This design was run with modified .lib files in place of the original ASAP7 PDK's. Gate delays, capacitances and power were changed (see the excerpt below), so these are not the results of the original ASAP7. The PDK's .lef, .gds and wire RC files are unchanged.

==> src/rtl/delay_sched.sv <==
// delay_sched -- round-robin owner arbitration for a single shared
// down-counting delay timer.
//
// Parameters
//   NREQ   number of requesters (2..16)
//   CBITS  counter width, 2**CBITS must exceed MAXD
//   MAXD   largest delay honoured; larger requests are clamped to MAXD
//
// Ports
//   clk    single clock, rising edge
//   rst    asynchronous reset, active low
//   req    per-requester request level, held until done (drop = abort)
//   dly    delay of requester i in dly[i*CBITS +: CBITS], sampled at grant
//   gnt    one-hot (or zero) ownership of the counter
//   done   one-cycle completion pulse to the owner
//   busy   counter currently owned
//   err    sticky: some granted delay exceeded MAXD
//
// Optional build macro
//   DELAY_SCHED_SVA_EN  compiles in concurrent assertions; no behavioural change
//
// state   | meaning
// --------+----------------------------------------------
// S_IDLE  | no owner, round-robin arbitration each cycle
// S_COUNT | owner holds counter, cnt counts down to 0
// S_DONE  | done[owner] and gnt[owner] high for one cycle

module delay_sched #(
    parameter int NREQ  = 4,
    parameter int CBITS = 19,
    parameter int MAXD  = 400000
) (
    input  logic                  clk,
    input  logic                  rst,
    input  logic [NREQ-1:0]       req,
    input  logic [NREQ*CBITS-1:0] dly,
    output logic [NREQ-1:0]       gnt,
    output logic [NREQ-1:0]       done,
    output logic                  busy,
    output logic                  err
);

    localparam int PW = (NREQ > 1) ? $clog2(NREQ) : 1;
    localparam logic [CBITS-1:0] MAXD_C = CBITS'(MAXD);

    typedef enum logic [1:0] {
        S_IDLE  = 2'd0,
        S_COUNT = 2'd1,
        S_DONE  = 2'd2
    } state_t;

    state_t            state_q, state_d;
    logic [CBITS-1:0]  cnt_q, cnt_d;
    logic [PW-1:0]     ptr_q, ptr_d;
    logic [NREQ-1:0]   gnt_q, gnt_d;
    logic [NREQ-1:0]   done_q, done_d;
    logic              err_q, err_d;

    logic              found;
    logic [PW-1:0]     sel_idx;
    logic [PW-1:0]     idx;
    logic [CBITS-1:0]  sel_dly;
    logic              sel_over;

    // Round-robin pick: first requester found searching upward from ptr+1.
    always_comb begin
        found   = 1'b0;
        sel_idx = '0;
        idx     = '0;
        for (int k = 1; k <= NREQ; k++) begin
            idx = PW'((int'(ptr_q) + k) % NREQ);
            if (!found && req[idx]) begin
                found   = 1'b1;
                sel_idx = idx;
            end
        end
    end

    assign sel_dly  = dly[sel_idx*CBITS +: CBITS];
    assign sel_over = (sel_dly > MAXD_C);

    always_comb begin
        state_d = state_q;
        cnt_d   = cnt_q;
        ptr_d   = ptr_q;
        gnt_d   = gnt_q;
        done_d  = '0;
        err_d   = err_q;
        case (state_q)
            S_IDLE: begin
                gnt_d = '0;
                if (found) begin
                    gnt_d   = {{(NREQ-1){1'b0}}, 1'b1} << sel_idx;
                    cnt_d   = sel_over ? MAXD_C : sel_dly;
                    ptr_d   = sel_idx;
                    err_d   = err_q | sel_over;
                    state_d = S_COUNT;
                end
            end
            S_COUNT: begin
                // Abort wins over completion, even when cnt has reached 0.
                if (!req[ptr_q]) begin
                    gnt_d   = '0;
                    state_d = S_IDLE;
                end else if (cnt_q == '0) begin
                    done_d  = gnt_q;
                    state_d = S_DONE;
                end else begin
                    cnt_d = cnt_q - CBITS'(1);
                end
            end
            S_DONE: begin
                gnt_d   = '0;
                state_d = S_IDLE;
            end
            default: begin
                gnt_d   = '0;
                state_d = S_IDLE;
            end
        endcase
    end

    always_ff @(posedge clk or negedge rst) begin
        if (!rst) begin
            state_q <= S_IDLE;
            cnt_q   <= '0;
            ptr_q   <= PW'(NREQ - 1);
            gnt_q   <= '0;
            done_q  <= '0;
            err_q   <= 1'b0;
        end else begin
            state_q <= state_d;
            cnt_q   <= cnt_d;
            ptr_q   <= ptr_d;
            gnt_q   <= gnt_d;
            done_q  <= done_d;
            err_q   <= err_d;
        end
    end

    assign gnt  = gnt_q;
    assign done = done_q;
    assign busy = (state_q != S_IDLE);
    assign err  = err_q;

`ifdef DELAY_SCHED_SVA_EN
    a_gnt_onehot0: assert property (@(posedge clk) disable iff (!rst)
        $onehot0(gnt));
    a_done_has_gnt: assert property (@(posedge clk) disable iff (!rst)
        ((done & ~gnt) == '0));
    a_done_pulse: assert property (@(posedge clk) disable iff (!rst)
        (|done) |=> !(|done));
    a_done_then_idle: assert property (@(posedge clk) disable iff (!rst)
        (|done) |=> !busy);
    for (genvar gi = 0; gi < NREQ; gi++) begin : g_live
        // A requester that keeps req high is eventually served; dropping
        // req is an abort and discharges the obligation.
        a_live: assert property (@(posedge clk) disable iff (!rst)
            req[gi] |-> s_eventually (done[gi] || !req[gi]));
    end
`endif

endmodule

==> config.mk <==
export PLATFORM = asap7
export DESIGN_NAME = delay_sched
export DESIGN_NICKNAME = d
export VERILOG_FILES = /design/src/rtl/delay_sched.sv
export SDC_FILE = /design/constraint.sdc
export NUM_CORES = 1
export LEC_CHECK = 0
export ABC_AREA = 1
export BC_NLDM_LIB_FILES = /design/modified/asap7sc7p5t_AO_RVT_FF_nldm_211120.lib /design/modified/asap7sc7p5t_INVBUF_RVT_FF_nldm_220122.lib /design/modified/asap7sc7p5t_OA_RVT_FF_nldm_211120.lib /design/modified/asap7sc7p5t_SIMPLE_RVT_FF_nldm_211120.lib /design/modified/asap7sc7p5t_SEQ_RVT_FF_nldm_220123.lib
export BUFFER_PORTS_ARGS = -buffer_cell BUFx2_ASAP7_75t_R
export CORE_MARGIN = 2.5
export CORE_UTILIZATION = 49
export CORNER = BC
export DETAILED_ROUTE_END_ITERATION = 10
export PLACE_DENSITY = 0.83
export SYNTH_ARGS = -nofsm -noshare
export SYNTH_HDL_FRONTEND = slang
export SYNTH_SLANG_ARGS = --single-unit
==> constraint.sdc <==
# times in ps, capacitances in fF
create_clock -name clk -period 630 [get_ports clk]
set_input_delay 63 -clock clk [delete_from_list [all_inputs] [get_ports clk]]
set_output_delay 63 -clock clk [all_outputs]
set_load 2 [all_outputs]
==> asap7_excerpts/config.mk <==
# Excerpt of asap7/config.mk
# A value set with ?= is a default, which the design's own settings replace.
export DONT_USE_CELLS          = *x1p*_ASAP7* *xp*_ASAP7*
export DONT_USE_CELLS          += SDF* ICG*
export IO_PLACER_H             ?= M4
export IO_PLACER_V             ?= M5
export MIN_ROUTING_LAYER       ?= M2
export MIN_CLK_ROUTING_LAYER   ?= M4
export MAX_ROUTING_LAYER       ?= M7
==> asap7_excerpts/tech.lef <==
# Excerpt of asap7/lef/asap7_tech_1x_201209.lef
LAYER M2
  TYPE ROUTING ;
  DIRECTION HORIZONTAL ;
  WIDTH 0.018 ;
  PITCH 0.045 0.036 ;
END M2
LAYER M3
  TYPE ROUTING ;
  DIRECTION VERTICAL ;
  PITCH 0.036 ;
  WIDTH 0.018 ;
END M3
LAYER M4
  TYPE ROUTING ;
  DIRECTION HORIZONTAL ;
  PITCH 0.048 ;
  WIDTH 0.024 ;
END M4
LAYER M5
  TYPE ROUTING ;
  DIRECTION VERTICAL ;
  PITCH 0.048 ;
  WIDTH 0.024 ;
END M5
LAYER M6
  TYPE ROUTING ;
  DIRECTION HORIZONTAL ;
  PITCH 0.064 ;
  WIDTH 0.032 ;
END M6
LAYER M7
  TYPE ROUTING ;
  DIRECTION VERTICAL ;
  PITCH 0.064 ;
  WIDTH 0.032 ;
  TYPE ROUTING ;
  DIRECTION VERTICAL ;
END M7
# Excerpt of asap7/lef/asap7sc7p5t_28_R_1x_220121a.lef
SITE asap7sc7p5t
  CLASS CORE ;
  SIZE 0.054 BY 0.270 ;
END asap7sc7p5t
==> asap7_excerpts/setRC.tcl <==
# Excerpt of asap7/setRC.tcl
# kohm/um and fF/um, for estimates until the routed wires are extracted.
set_layer_rc -layer M2 -resistance 4.62311E-02 -capacitance 1.84542E-01
set_layer_rc -layer M3 -resistance 3.63251E-02 -capacitance 1.53955E-01
set_layer_rc -layer M4 -resistance 2.03083E-02 -capacitance 1.89434E-01
set_layer_rc -layer M5 -resistance 1.93005E-02 -capacitance 1.71593E-01
set_layer_rc -layer M6 -resistance 1.18619E-02 -capacitance 1.76146E-01
set_layer_rc -layer M7 -resistance 1.25311E-02 -capacitance 1.47030E-01
set_wire_rc -signal -resistance 3.23151E-02 -capacitance 1.73323E-01
set_wire_rc -clock -resistance 5.13971E-02 -capacitance 1.44549E-01
==> asap7_excerpts/modified/cells.lib <==
/* modified .lib: these are not the original PDK's values */
/* An excerpt, not the whole library; the values are the modified ones that the flow read. It holds,
   for a selection of cell families, the type with the most instances after synthesis of the first
   run. It also covers part of the worst setup path after layout of the first run. Delay tables are
   given for some arcs of that path, cut to the rows and columns near its slews and loads. The other
   tables are samples, cut to their first index points. All files have the units and conditions of
   the first. Everything else is left out. */
/* /design/modified/asap7sc7p5t_AO_RVT_FF_nldm_211120.lib (modified) */
library (asap7sc7p5t_AO_RVT_FF_nldm_211120) {
  delay_model : table_lookup;
  capacitive_load_unit (1,ff);
  leakage_power_unit : "1pW";
  time_unit : "1ps";
  voltage_unit : "1V";
  nom_voltage : 0.77;
  lu_table_template (delay_template_7x7_x1) {
    variable_1 : input_net_transition;
    variable_2 : total_output_net_capacitance;
  }
  power_lut_template (power_template_7x7_x1) {
    variable_1 : input_transition_time;
    variable_2 : total_output_net_capacitance;
  }
  cell (AO21x1_ASAP7_75t_R) {
    area : 0.08748;
    pin (Y) {
      direction : output;
      function : "(A1 * A2) + (B)";
      timing () {
        related_pin : "A1";
        timing_sense : positive_unate;
        timing_type : combinational;
        cell_fall (delay_template_7x7_x1) {
          index_1 ("20, 40, 80");
          index_2 ("1.44, 2.88");
          values ( \
            "22.9092, 27.0837", \
            "27.5928, 31.8871", \
            "34.3871, 38.6133" \
          );
        }
      }
    }
    pin (A1) {
      direction : input;
      capacitance : 0.638608;
    }
    pin (A2) {
      direction : input;
      capacitance : 0.653198;
    }
    pin (B) {
      direction : input;
      capacitance : 0.653497;
    }
  }
  cell (AOI21x1_ASAP7_75t_R) {
    area : 0.11664;
    leakage_power () {
      value : 37.1646;
    }
    pin (Y) {
      direction : output;
      function : "(!A1 * !B) + (!A2 * !B)";
      internal_power () {
        related_pin : "B";
        when : "(!A1 * !A2)";
        rise_power (power_template_7x7_x1) {
          index_1 ("5, 10");
          index_2 ("0.36, 0.72, 1.44");
          values ( \
            "0.399504, 0.405386, 0.411499", \
            "0.392781, 0.396044, 0.4018" \
          );
        }
      }
    }
    pin (A1) {
      direction : input;
      capacitance : 1.27698;
    }
    pin (A2) {
      direction : input;
      capacitance : 1.12246;
    }
    pin (B) {
      direction : input;
      capacitance : 1.27887;
    }
  }
}
/* /design/modified/asap7sc7p5t_INVBUF_RVT_FF_nldm_220122.lib (modified) */
library (asap7sc7p5t_INVBUF_RVT_FF_nldm_211120) {
  lu_table_template (delay_template_7x7_x1) {
    variable_1 : input_net_transition;
    variable_2 : total_output_net_capacitance;
  }
  cell (BUFx2_ASAP7_75t_R) {
    area : 0.0729;
    leakage_power () {
      value : 53.0569;
    }
    pin (Y) {
      direction : output;
      function : "A";
    }
    pin (A) {
      direction : input;
      capacitance : 0.519338;
    }
  }
  cell (BUFx6f_ASAP7_75t_R) {
    area : 0.1458;
    pin (Y) {
      direction : output;
      function : "A";
      timing () {
        related_pin : "A";
        timing_sense : positive_unate;
        timing_type : combinational;
        cell_rise (delay_template_7x7_x1) {
          index_1 ("40, 80, 160");
          index_2 ("11.52, 23.04, 46.08, 92.16");
          values ( \
            "35.2786, 43.4143, 59.1591, 90.324", \
            "42.3417, 50.4901, 66.045, 97.3679", \
            "51.1538, 59.4417, 75.165, 106.296" \
          );
        }
      }
    }
    pin (A) {
      direction : input;
      capacitance : 1.19984;
    }
  }
  cell (INVx1_ASAP7_75t_R) {
    area : 0.04374;
    leakage_power () {
      value : 23.4837;
    }
    pin (Y) {
      direction : output;
      function : "!A";
      timing () {
        related_pin : "A";
        timing_sense : negative_unate;
        timing_type : combinational;
        cell_fall (delay_template_7x7_x1) {
          index_1 ("40, 80");
          index_2 ("1.44, 2.88");
          values ( \
            "19.3949, 27.8545", \
            "24.6222, 35.7913" \
          );
        }
      }
    }
    pin (A) {
      direction : input;
      capacitance : 0.895668;
    }
  }
}
/* /design/modified/asap7sc7p5t_OA_RVT_FF_nldm_211120.lib (modified) */
library (asap7sc7p5t_OA_RVT_FF_nldm_211120) {
  lu_table_template (delay_template_7x7_x1) {
    variable_1 : input_net_transition;
    variable_2 : total_output_net_capacitance;
  }
  power_lut_template (power_template_7x7_x1) {
    variable_1 : input_transition_time;
    variable_2 : total_output_net_capacitance;
  }
  cell (OAI21x1_ASAP7_75t_R) {
    area : 0.11664;
    leakage_power () {
      value : 50.366;
    }
    pin (Y) {
      direction : output;
      function : "(!A1 * !A2) + (!B)";
      timing () {
        related_pin : "A1";
        timing_sense : negative_unate;
        timing_type : combinational;
        cell_rise (delay_template_7x7_x1) {
          index_1 ("10, 20, 40");
          index_2 ("11.52, 23.04");
          values ( \
            "40.4416, 72.5218", \
            "43.8726, 75.8209", \
            "51.0904, 82.8785" \
          );
        }
      }
      internal_power () {
        related_pin : "B";
        when : "(!A1 * A2)";
        rise_power (power_template_7x7_x1) {
          index_1 ("5, 10, 20");
          index_2 ("0.72, 1.44");
          values ( \
            "0.461781, 0.47071", \
            "0.451083, 0.456471", \
            "0.451211, 0.4553" \
          );
        }
      }
    }
    pin (A1) {
      direction : input;
      capacitance : 1.21443;
    }
    pin (A2) {
      direction : input;
      capacitance : 1.05734;
    }
    pin (B) {
      direction : input;
      capacitance : 1.35131;
    }
  }
}
/* /design/modified/asap7sc7p5t_SIMPLE_RVT_FF_nldm_211120.lib (modified) */
library (asap7sc7p5t_SIMPLE_RVT_FF_nldm_250407) {
  lu_table_template (delay_template_7x7) {
    variable_1 : input_net_transition;
    variable_2 : total_output_net_capacitance;
  }
  cell (AND3x1_ASAP7_75t_R) {
    area : 0.08748;
    cell_leakage_power : 38.6894;
    leakage_power () {
      value : 38.6894;
    }
    pin (Y) {
      direction : output;
      function : "(A * B * C)";
      timing () {
        related_pin : "A";
        timing_sense : positive_unate;
        timing_type : combinational;
        cell_rise (delay_template_7x7) {
          index_1 ("40, 80");
          index_2 ("0.72, 1.44");
          values ( \
            "26.5162, 29.5157", \
            "32.0275, 35.058" \
          );
        }
      }
    }
    pin (A) {
      direction : input;
      capacitance : 0.725187;
    }
    pin (B) {
      direction : input;
      capacitance : 0.679816;
    }
    pin (C) {
      direction : input;
      capacitance : 0.716413;
    }
  }
  cell (NAND2x1_ASAP7_75t_R) {
    area : 0.08748;
    cell_leakage_power : 61.3392;
    leakage_power () {
      value : 61.3392;
    }
    pin (Y) {
      direction : output;
      function : "(!A) + (!B)";
      timing () {
        related_pin : "B";
        timing_sense : negative_unate;
        timing_type : combinational;
        cell_rise (delay_template_7x7) {
          index_1 ("20, 40");
          index_2 ("0.72, 1.44, 2.88");
          values ( \
            "12.7587, 16.3068, 21.9263", \
            "16.9287, 21.5773, 28.9546" \
          );
        }
      }
    }
    pin (A) {
      direction : input;
      capacitance : 1.17609;
    }
    pin (B) {
      direction : input;
      capacitance : 1.1778;
    }
  }
  cell (NOR2x1_ASAP7_75t_R) {
    area : 0.08748;
    cell_leakage_power : 27.5237;
    leakage_power () {
      value : 27.5237;
    }
    pin (Y) {
      direction : output;
      function : "(!A * !B)";
      timing () {
        related_pin : "A";
        timing_sense : negative_unate;
        timing_type : combinational;
        cell_rise (delay_template_7x7) {
          index_1 ("5, 10, 20");
          index_2 ("0.72, 1.44, 2.88");
          values ( \
            "12.0128, 15.3573, 21.8988", \
            "14.1705, 17.6218, 24.196", \
            "16.9504, 21.0653, 28.3703" \
          );
        }
      }
    }
    pin (A) {
      direction : input;
      capacitance : 1.37269;
    }
    pin (B) {
      direction : input;
      capacitance : 1.39128;
    }
  }
  cell (OR2x2_ASAP7_75t_R) {
    area : 0.08748;
    cell_leakage_power : 41.6516;
    leakage_power () {
      value : 41.6516;
    }
    pin (Y) {
      direction : output;
      function : "(A) + (B)";
      timing () {
        related_pin : "A";
        timing_sense : positive_unate;
        timing_type : combinational;
        cell_rise (delay_template_7x7) {
          index_1 ("5, 10");
          index_2 ("1.44, 2.88");
          values ( \
            "16.4263, 19.1348", \
            "18.2211, 20.9226" \
          );
        }
      }
    }
    pin (A) {
      direction : input;
      capacitance : 0.729131;
    }
    pin (B) {
      direction : input;
      capacitance : 0.726493;
    }
  }
  cell (TIEHIx1_ASAP7_75t_R) {
    area : 0.04374;
    cell_leakage_power : 0.484314;
    leakage_power () {
      value : 0.484314;
    }
    pin (H) {
      direction : output;
      function : "1";
    }
  }
  cell (XOR2x2_ASAP7_75t_R) {
    area : 0.16038;
    cell_leakage_power : 82.0144;
    leakage_power () {
      value : 82.0144;
    }
    pin (Y) {
      direction : output;
      function : "(A * !B) + (!A * B)";
      timing () {
        related_pin : "A";
        timing_sense : non_unate;
        timing_type : combinational;
        cell_rise (delay_template_7x7) {
          index_1 ("5, 10, 20");
          index_2 ("1.44, 2.88");
          values ( \
            "26.7568, 29.7514", \
            "28.4565, 31.4558", \
            "31.4124, 34.4142" \
          );
        }
      }
    }
    pin (A) {
      direction : input;
      capacitance : 1.03566;
    }
    pin (B) {
      direction : input;
      capacitance : 1.12501;
    }
  }
}
/* /design/modified/asap7sc7p5t_SEQ_RVT_FF_nldm_220123.lib (modified) */
library (asap7sc7p5t_SEQ_RVT_FF_nldm_220123) {
  lu_table_template (delay_template_7x7) {
    variable_1 : input_net_transition;
    variable_2 : total_output_net_capacitance;
  }
  power_lut_template (passive_power_template_7x1) {
    variable_1 : input_transition_time;
  }
  cell (DFFASRHQNx1_ASAP7_75t_R) {
    area : 0.37908;
    leakage_power () {
      value : 158.257;
    }
    pin (QN) {
      direction : output;
      function : "IQN";
      timing () {
        related_pin : "CLK";
        timing_sense : non_unate;
        timing_type : rising_edge;
        cell_fall (delay_template_7x7) {
          index_1 ("20, 40, 80");
          index_2 ("11.52, 23.04, 46.08");
          values ( \
            "76.2625, 103.966, 157.508", \
            "80.4174, 108.155, 161.747", \
            "85.9414, 113.695, 167.257" \
          );
        }
      }
    }
    pin (CLK) {
      direction : input;
      capacitance : 0.633972;
      internal_power () {
        when : "(!D * !RESETN * !SETN * !QN)";
        rise_power (passive_power_template_7x1) {
          index_1 ("5, 10, 20");
          values ( \
            "0.35457, 0.34944, 0.34447" \
          );
        }
      }
    }
    pin (D) {
      direction : input;
      capacitance : 0.785521;
    }
    pin (RESETN) {
      direction : input;
      capacitance : 1.01167;
    }
    pin (SETN) {
      direction : input;
      capacitance : 1.46722;
    }
    ff (IQN,IQNN) {
      clear : "!SETN";
      clocked_on : "CLK";
      next_state : "!D";
      preset : "!RESETN";
    }
  }
}
# results with the modified .lib
The excerpt's cells in the synthesized netlist of the first run
cells by type
  cell              count  area (µm²)
  INVx1             80     3.499
  AOI21x1           70     8.165
  OAI21x1           63     7.348
  AND3x1            53     4.636
  DFFASRHQNx1       32     12.131
  NOR2x1            31     2.712
  NAND2x1           16     1.400
  BUFx2             16     1.166
  AO21x1            14     1.225
  BUFx6f            8      1.166
  OR2x2             7      0.612
  XOR2x2            2      0.321
  TIEHIx1           1      0.044
  other types (17)  113    12.641
  all cells         506    57.066

Worst setup path after layout of the first run, arc by arc
Extracted parasitics: loads include the wires, and delays are computed at the effective capacitance, not at the whole load.

start of the path
  path kind = reg-to-reg
  launch clock arrival = 64.3 ps

arcs
  cell         arc        transitions   wire delay to the input (ps)  slew at the input (ps)  output load (fF)  arc delay (ps)
  DFFASRHQNx1  CLK to QN  rise to fall  0.0                           27.1                    16.12             87.2
  INVx1        A to Y     fall to rise  2.5                           95.0                    4.76              58.5
  NAND2x1      B to Y     rise to fall  0.4                           77.5                    1.45              18.5
  AO21x1       A1 to Y    fall to fall  0.1                           27.2                    2.24              26.9
  OAI21x1      B to Y     fall to rise  0.2                           17.0                    7.55              19.3
  INVx1        A to Y     rise to fall  0.9                           61.9                    1.89              25.3
  OAI21x1      A1 to Y    fall to rise  0.1                           33.5                    12.39             50.8
  BUFx6f       A to Y     rise to rise  0.9                           88.5                    33.71             54.0
  AND3x1       A to Y     rise to rise  12.4                          72.7                    1.26              33.3
  OAI21x1      A1 to Y    rise to fall  0.1                           15.1                    2.41              12.1
  NAND2x1      B to Y     fall to rise  0.2                           36.8                    2.03              23.6
  OAI21x1      A2 to Y    rise to fall  0.2                           27.9                    2.01              13.6
  AND2x2       A to Y     fall to fall  0.1                           19.2                    1.16              21.8
  OAI21x1      A2 to Y    fall to rise  0.1                           7.8                     1.43              11.1
  OAI21x1      B to Y     rise to fall  0.1                           17.8                    17.19             43.4
  AOI21x1      A2 to Y    fall to rise  8.4                           99.2                    1.39              23.9
  AOI21x1      A2 to Y    rise to fall  0.2                           28.6                    0.83              10.3

end of the path
  arrival time = 624.7 ps
  required time = 686.9 ps
  path slack = 62.3 ps

# results with the modified .lib
==> results of run 1 <==
## critical path, stage by stage, from the launching register on
cell and delay [ps]:
DFFASRHQNx1 87, INVx1 58, NAND2x1 19, AO21x1 27, OAI21x1 19, INVx1 25
OAI21x1 51, BUFx6f 54, AND3x1 33, OAI21x1 12, NAND2x1 24, OAI21x1 14
AND2x2 22, OAI21x1 11, OAI21x1 43, AOI21x1 24, AOI21x1 10
## stage by stage
step | worst slack, ps | util [%] | cells | cell area [sq um] | hold WS, ps
2_1_floorplan | 172 | - | 537 | 58.4 | 37.2
3_3_place_gp | 91.4 | 57.4 | 682 | 65.0 | 56.9
3_5_place_dp | 78.2 | 57.4 | 682 | 65.0 | 58.2
4_1_cts | 72.6 | 58.2 | 690 | 65.8 | 45.2
5_1_grt | 42.9 | 58.2 | 690 | 65.8 | 43.1
6_report | 62.3 | 58.2 | 690 | 65.8 | 44.4
## cells in the mapped netlist, types with 2 or more instances
master and number:
AND2x2 50, AND3x1 53, AND4x1 7, AO21x1 14, AO32x1 4, AOI211x1 18, AOI21x1 70, AOI22x1 2
BUFx2 16, BUFx3 6, BUFx6f 8, DFFASRHQNx1 32, INVx1 80, INVx2 2, NAND2x1 16, NAND3x1 3
NOR2x1 31, OA21x2 13, OAI21x1 63, OR2x2 7, XOR2x2 2
## sequential cells by signal (all words and copies together), names as in the netlist
signal / count
cnt_q: 19
err: 1
ptr_q: 2
gnt: 4
state_q: 2
done: 4
## metal layers
layer | GRT usage, % | vias to the layer above | wire [um]
M7 | 0 | - | 0
M6 | 0 | 0 | 0
M5 | 1.62 | 0 | 61
M4 | 4.89 | 53 | 253
M3 | 12.5 | 332 | 613
M2 | 13.2 | 2423 | 420
M1 | - | 1862 | -
## logic make-up after synthesis
| kind of cell | Yosys count |
|---|---|
| other cells | 1 |
| flops | 32 |
| xor+xnor | 4 |
| compound gates | 184 |
| simple gates | 170 |
| buf+inv | 115 |
## final timing paths
kind | slack, ps | end | startpoint | cells after the start
max reg2reg | 62 | cnt_q[15] | ptr_q[0] | 16
min | 44 | done[3] | rst | 1
max in group asynchronous | 524 | ptr_q[0] | rst | 1
min in group clk | 59 | err | err | 2
min reg2reg | 59 | err | err | 2
max | 62 | cnt_q[15] | ptr_q[0] | 16
## final cells by class
| type | count | area share (%) |
|---|---|---|
| Sequential cell | 32 | 18.4 |
| Clock buffer | 6 | 1.13 |
| Clock inverter | 2 | 0.177 |
| Tie cell | 32 | 2.13 |
| Multi-Input combinational cell | 358 | 57.7 |
| Tap cell | 78 | 3.46 |
| Inverter | 83 | 5.60 |
| Timing Repair Buffer | 99 | 11.4 |
==> out/metrics.csv, run 1 <==
metric,value,unit
status,"finished, final reports clean",
Num CTS Buffers,5,
Die Width,15.8,um
CP Class,flop to flop,
synthesized area per cell,0.113,sq um
compound-cell area share of the yosys netlist,38.5,%
crit share post-route,90.1,%
fmax,1760,MHz
gpl congestion,0.567,
global route total overflow,0,
Setup Skew,4.19,ps
Worst Path Required,687,ps
Site Rows,39,
Worst-Skew Late Latency,64,ps
footprint of the multi-input gates,38.0,sq um
max_cap viols,0,
top post-synthesis cells by area,"DFFASRHQNx1 (21%), AOI21x1 (14%), OAI21x1 (13%), AND3x1 (8.1%), AND2x2 (7.7%)",
Simple-Gate Fraction of Synth Area,26.9,%
Slew headroom,41.0,%
Detail Placement HPWL,1130,um
Post-CTS Resized,0,
Tmin final,568,ps
post-DR vias/cell,6.77,
share of layout cells above drive strength 1,30.2,%
die height,15.8,um
ANT cells,0,
unrepaired setup endpoints after global routing,false,
Sequential Area,12.1,sq um
"CTS clk-pin slew, worst paths",27,ps
XOR/XNOR share of the synthesized area,1.15,%
Worst Max-Slew Pin Slew,189,ps
Mapped Cells,506,
final setup vio count,0,
crit path launch type,flop,
core area,113,sq um
crit-path max FO,31,
final WL,1350,um
largest net degree at the start of global routing,33,
cell taking the most area after synthesis,DFFASRHQNx1,
first-pass GRT wire length,2180,um
Initial Util,50.4,%
fin nets,693,
Clock Path Buffers,2,
GRT Total Usage,6.57,%
sequential share of the synthesized area,21.3,%
Mapped Area,57.1,sq um
setup bufs post-CTS,0,
HP Class,input port to asynchronous set/reset pin,
total number of vias,4670,
post-synth top area share,21.3,%
Unique masters post-synth,30,
Avg WL per Cell,1.95,um
Final Hold Fails,0,
"most common cell after layout, fill and taps aside",BUFx2,
Async SR Flop Fraction,100,%
die area,249,sq um
IO Pins,92,
Final ANT Viol Nets,0,
adder-cell share of the synthesized area,0,%
fillers,591,
DR pass1 iterations,3,
warnings from Yosys,1,
H-Tree Depth,2,
final max-slew violation count,0,
CTS tree,built,
Worst Path Arrival,625,ps
vias in the first global route,4406,
Root Buffer,BUFx4,
Hold Buf Count CTS,0,
"commonest cells after routing, fill and taps aside","BUFx2 (91), INVx1 (80), AOI21x1 (70), OAI21x1 (63), AND3x1 (53)",
drt initial violations,134,
Synth Flop Type,DFFASRHQNx1,
Fin Setup TNS,0,ps
number of port buffers,91,
flop and latch count out of synthesis,32,
DRC Markers,0,
Layout area overhead,15.4,%
Crit. End Element,flop,
largest family of logic cells by synthesized area,compound AO/OA/AOI/OAI gates,
Sink Count,32,
Power of run 1 is left out: the tool's default activity adds up to more than one toggle a clock period on the data nets, which glitch-free logic cannot reach.
==> run 2: changes to the inputs <==
- clock period: 630 -> 670 ps (I/O delays scaled with it)
# results with the modified .lib
==> run 2 against run 1 <==
  * Wire length grew 1.3%
  * Fmax is 5.4% lower
  * First-iteration DRC count shrank 9.7%
  * Worst hold slack improved by 3.0 ps
  * Sequential share of layout area about the same
  * Flip-flop and latch count is the same
  * Via count about the same
  * Critical path type unchanged
  * Final cell count down 0.43%
  * Clock skew grew 0.46 ps
  * Die area stayed put
  * Critical path depth grew 1
  * Critical endpoint is now cnt_q[13]
  * Core utilization is 0.064 points lower
==> out/metrics.csv, run 2 (same netlist as run 1, synthesis figures left out) <==
metric,value,unit,change
status,"finished, final reports clean",,
M2 Wirelength,419,um,-0.24%
Final ANT Viol Nets,0,,unchanged
die height,15.8,um,unchanged
crit path launch type,flop,,
Worst Max-Slew Pin Slew,191,ps,+2.57 ps
total number of vias,4669,,-0.021%
DR WL M4,250,um,-1.2%
Worst-Skew Late Latency,65,ps,about the same
Tmin final,600,ps,+32.4 ps
Root Buffer,BUFx4,,
Fin Setup TNS,0,ps,unchanged
Slew headroom,40.2,%,-0.80 points
ANT cells,0,,unchanged
FF-to-FF Start,ptr_q[0],,
crit-path max FO,52,,+68%
Max Used Layer,M5,,
Worst Path Required,728,ps,+41 ps
max_cap viols,0,,unchanged
Layout area overhead,15.2,%,
GRT Total Usage,6.72,%,+0.15 points
unrepaired setup endpoints after global routing,false,,
placed insts,679,,-0.44%
post-DR vias/cell,6.80,,+0.42%
Die Width,15.8,um,unchanged
"commonest cells after routing, fill and taps aside","BUFx2 (91), INVx1 (80), AOI21x1 (70), OAI21x1 (63), AND3x1 (53)",,
Crit. End Element,flop,,
drt initial violations,121,,-9.7%
Biggest register,cnt_q,,
Worst Setup SP,ptr_q[0],,
vias in the first global route,4459,,+1.2%
hold slack,47.4,ps,+2.95 ps
Hold Buf Count CTS,0,,unchanged
final WL,1370,um,+1.3%
global route total overflow,0,,unchanged
H-Tree Depth,2,,unchanged
Initial Util,50.4,%,unchanged
largest net degree at the start of global routing,53,,+61%
M3 Wirelength,633,um,+3.3%
Num CTS Buffers,5,,unchanged
crit share post-route,89.6,%,-0.54 points
max FFs per register,19,,unchanged
Final Non-Filler Cells,687,,-0.43%
Detail Placement HPWL,1130,um,+0.26%
DRC Markers,0,,unchanged
HP Class,input port to asynchronous set/reset pin,,
IO Pins,92,,unchanged
"CTS clk-pin slew, worst paths",29,ps,about the same
Worst Path Arrival,658,ps,+33 ps
CP Class,flop to flop,,
share of layout cells above drive strength 1,29.9,%,-0.34 points
gpl congestion,0.565,,-0.28%
DR pass1 iterations,3,,unchanged
final setup vio count,0,,unchanged
core area,113,sq um,unchanged
fillers,577,,-2.4%
first-pass GRT wire length,2220,um,+2.1%
CTS tree,built,,
Site Rows,39,,unchanged
setup bufs post-CTS,0,,unchanged
Place WS,77.7,ps,-0.470 ps
Post-CTS Resized,0,,unchanged
final max-slew violation count,0,,unchanged
number of port buffers,91,,unchanged
"most common cell after layout, fill and taps aside",BUFx2,,
worst setup margin,69.8,ps,+7.58 ps
Setup Skew,4.65,ps,+0.461 ps
die area,249,sq um,unchanged
Sink Count,32,,unchanged
Avg WL per Cell,1.99,um,+1.7%
fmax,1670,MHz,-5.4%
fin nets,690,,-0.43%
Clock Path Buffers,2,,unchanged
Final Hold Fails,0,,unchanged
## run 2: final timing paths
kind / to / slack, ps / depth (start not counted)
max: cnt_q[13] / 70 / 17
min: gnt[3] / 47 / 1
max reg2reg: cnt_q[13] / 70 / 17
min reg2reg: err / 55 / 2
max in group asynchronous: ptr_q[0] / 562 / 1
min in group clk: err / 55 / 2
## run 2: cell type report
type	count	area (sq um)	share of cell area, %
multi-input cells	358	38.0	57.7
flip-flops and latches	32	12.1	18.4
repair buffers	96	7.25	11.0
inverters	83	3.69	5.61
well taps	78	2.27	3.46
tie cells	32	1.40	2.13
clock buffers	7	0.977	1.49
clock inverters	1	0.0729	0.111
## run 2: critical path, stage by stage (launching register included)
cell and delay [ps]:
DFFASRHQNx1 89, INVx1 52, AND2x2 35, OAI21x1 18, AND3x1 24, AND2x2 52, INVx3 13, BUFx6f 48
NAND2x2 52, AND2x2 24, OAI21x1 12, NAND2x1 23, OAI21x1 13, AND2x2 21, OAI21x1 11, OAI21x1 47
AOI21x1 24, AOI21x1 10
## run 2: through the flow
stage | utilization (%) | instance area (sq um)
after floorplan | - | 58.4
after global placement | 57.2 | 64.7
after detailed placement | 57.2 | 64.7
after CTS | 58.1 | 65.8
after global routing | 58.1 | 65.8
final | 58.1 | 65.8
## run 2: metal layers
metal / vias up / GRT usage [%]
M6: 0 / 0
M4: 52 / 5.10
M7: - / 0
M2: 2462 / 13.3
M1: 1856 / -
M5: 0 / 1.66
M3: 299 / 12.9
Power of run 2 is left out for the same reason.
==> run 3: changes to the inputs <==
- CORE_MARGIN: 2.5 -> 1
# results with the modified .lib
==> run 3 against run 2 <==
  * Setup slack improved by 19 ps
  * Critical path depth decreased by 1
  * Final cell count grew 0.73%
  * Non-clock buffer count up 5
  * Sequential share of layout area hardly changed
  * First-iteration DRC count decreased by 12%
  * Wire length down 12%
  * Fmax rose by 3.3%
  * Highest routed layer unchanged
  * Global-route usage grew 2.4 points
  * Via count is 1.2% higher
  * Count of clock-buffer cells in the layout is 2 lower
==> out/metrics.csv, run 3 (same netlist as run 1, synthesis figures left out) <==
metric,value,unit,change
Slew headroom,37.2,%,-3.0 points
max FFs per register,19,,unchanged
Layout area overhead,15.5,%,
core area,113,sq um,unchanged
status,"finished, final reports clean",,
largest net degree at the start of global routing,33,,-38%
Fin Setup TNS,0,ps,unchanged
Tmin final,581,ps,-19.2 ps
first-pass GRT wire length,2020,um,-9.0%
"most common cell after layout, fill and taps aside",BUFx2,,
number of buffers and inverters on the critical path,4,,+1
Initial Util,50.4,%,unchanged
Final ANT Viol Nets,0,,unchanged
"CTS clk-pin slew, worst paths",32,ps,+3 ps
HP Class,input port to asynchronous set/reset pin,,
GRT Total Usage,9.14,%,+2.4 points
crit path cell chain,"INVx1, NAND2x1, AO21x1, OAI21x1, INVx1, OAI21x1, BUFx3, AND3x1, OAI21x1, AOI22x1, AND2x2, INVx1, OAI21x1, OAI21x1, AOI21x1, AOI21x1",,
Post-CTS Resized,0,,unchanged
unrepaired setup endpoints after global routing,false,,
Worst Path Arrival,640,ps,-18 ps
IO Pins,92,,unchanged
Worst-Skew Late Latency,67,ps,+2 ps
CTS tree,built,,
final WL,1210,um,-12%
drt initial violations,106,,-12%
Die Width,12.8,um,-19%
fmax,1720,MHz,+3.3%
Worst Path Required,729,ps,about the same
Final Hold Fails,0,,unchanged
Setup Skew,5.59,ps,+0.945 ps
setup bufs post-CTS,0,,unchanged
Site Rows,39,,unchanged
CP Class,flop to flop,,
Sink Count,32,,unchanged
Worst Max-Slew Pin Slew,201,ps,+9.56 ps
die height,12.8,um,-19%
total number of vias,4723,,+1.2%
crit share post-route,86.7,%,-2.9 points
Num CTS Buffers,5,,unchanged
fillers,557,,-3.5%
Detail Placement HPWL,1000,um,-11%
crit path launch type,flop,,
number of port buffers,91,,unchanged
"commonest cells after routing, fill and taps aside","BUFx2 (91), INVx1 (80), AOI21x1 (70), OAI21x1 (63), AND3x1 (53)",,
final max-slew violation count,0,,unchanged
ANT cells,0,,unchanged
Hold Buf Count CTS,0,,unchanged
Avg WL per Cell,1.74,um,-12%
Clock Path Buffers,2,,unchanged
max_cap viols,0,,unchanged
Root Buffer,BUFx4,,
fin nets,695,,+0.72%
final setup vio count,0,,unchanged
r2r setup slk,89,ps,+19 ps
CP max stage cell,DFFASRHQNx1,,
DRC Markers,0,,unchanged
share of layout cells above drive strength 1,30.5,%,+0.57 points
family with the most delay on the worst path,compound AO/OA/AOI/OAI gates,,
crit-path max FO,18,,-65%
Crit. End Element,flop,,
global route total overflow,0,,unchanged
gpl congestion,0.571,,+0.90%
vias in the first global route,4453,,-0.13%
Crit path top cell by count,OAI21x1,,
max incr delay on CP,88,ps,about the same
post-DR vias/cell,6.83,,+0.43%
die area,164,sq um,-34%
Biggest register,cnt_q,,
DR pass1 iterations,3,,unchanged
H-Tree Depth,2,,unchanged
-- run 3: final cells by class --
type	instances	area [sq um]	area share [%]
flip-flops and latches	32	12.1	18.4
inverters	83	3.69	5.60
clock inverters	3	0.262	0.398
tie cells	32	1.40	2.12
well taps	78	2.27	3.45
clock buffers	5	0.510	0.774
repair buffers	101	7.68	11.7
multi-input cells	358	38.0	57.6
-- run 3: final timing paths --
| check | from | endpoint | cells past startpoint |
|---|---|---|---|
| max | ptr_q[0] | cnt_q[5] | 16 |
| max in group asynchronous | rst | ptr_q[0] | 1 |
| min | rst | done[3] | 1 |
| min in group clk | err | err | 2 |
| min reg2reg | err | err | 2 |
| max reg2reg | ptr_q[0] | cnt_q[5] | 16 |
-- run 3: through the flow --
step | instance area (sq um) | util, % | worst slack [ps] | instances | hold slack [ps]
5_1_grt | 65.9 | 58.3 | 67.8 | 692 | 44.2
6_report | 65.9 | 58.3 | 89.0 | 692 | 42.7
3_3_place_gp | 65.1 | 57.6 | 115 | 684 | 53.8
3_5_place_dp | 65.1 | 57.6 | 104 | 684 | 54.0
2_1_floorplan | 58.4 | - | 212 | 537 | 41.2
4_1_cts | 65.9 | 58.3 | 96.8 | 692 | 46.8
-- run 3: metal layers --
| metal | vias up | GRT usage, % | part of all wire, % | wire length, um |
|---|---|---|---|---|
| M5 | 0 | 2.06 | 2.9 | 35 |
| M7 | - | 0 | 0 | 0 |
| M4 | 50 | 3.50 | 13 | 161 |
| M6 | 0 | 0 | 0 | 0 |
| M2 | 2453 | 21.1 | 34 | 416 |
| M3 | 354 | 18.1 | 49 | 593 |
| M1 | 1866 | - | - | - |
Power of run 3 is left out for the same reason.
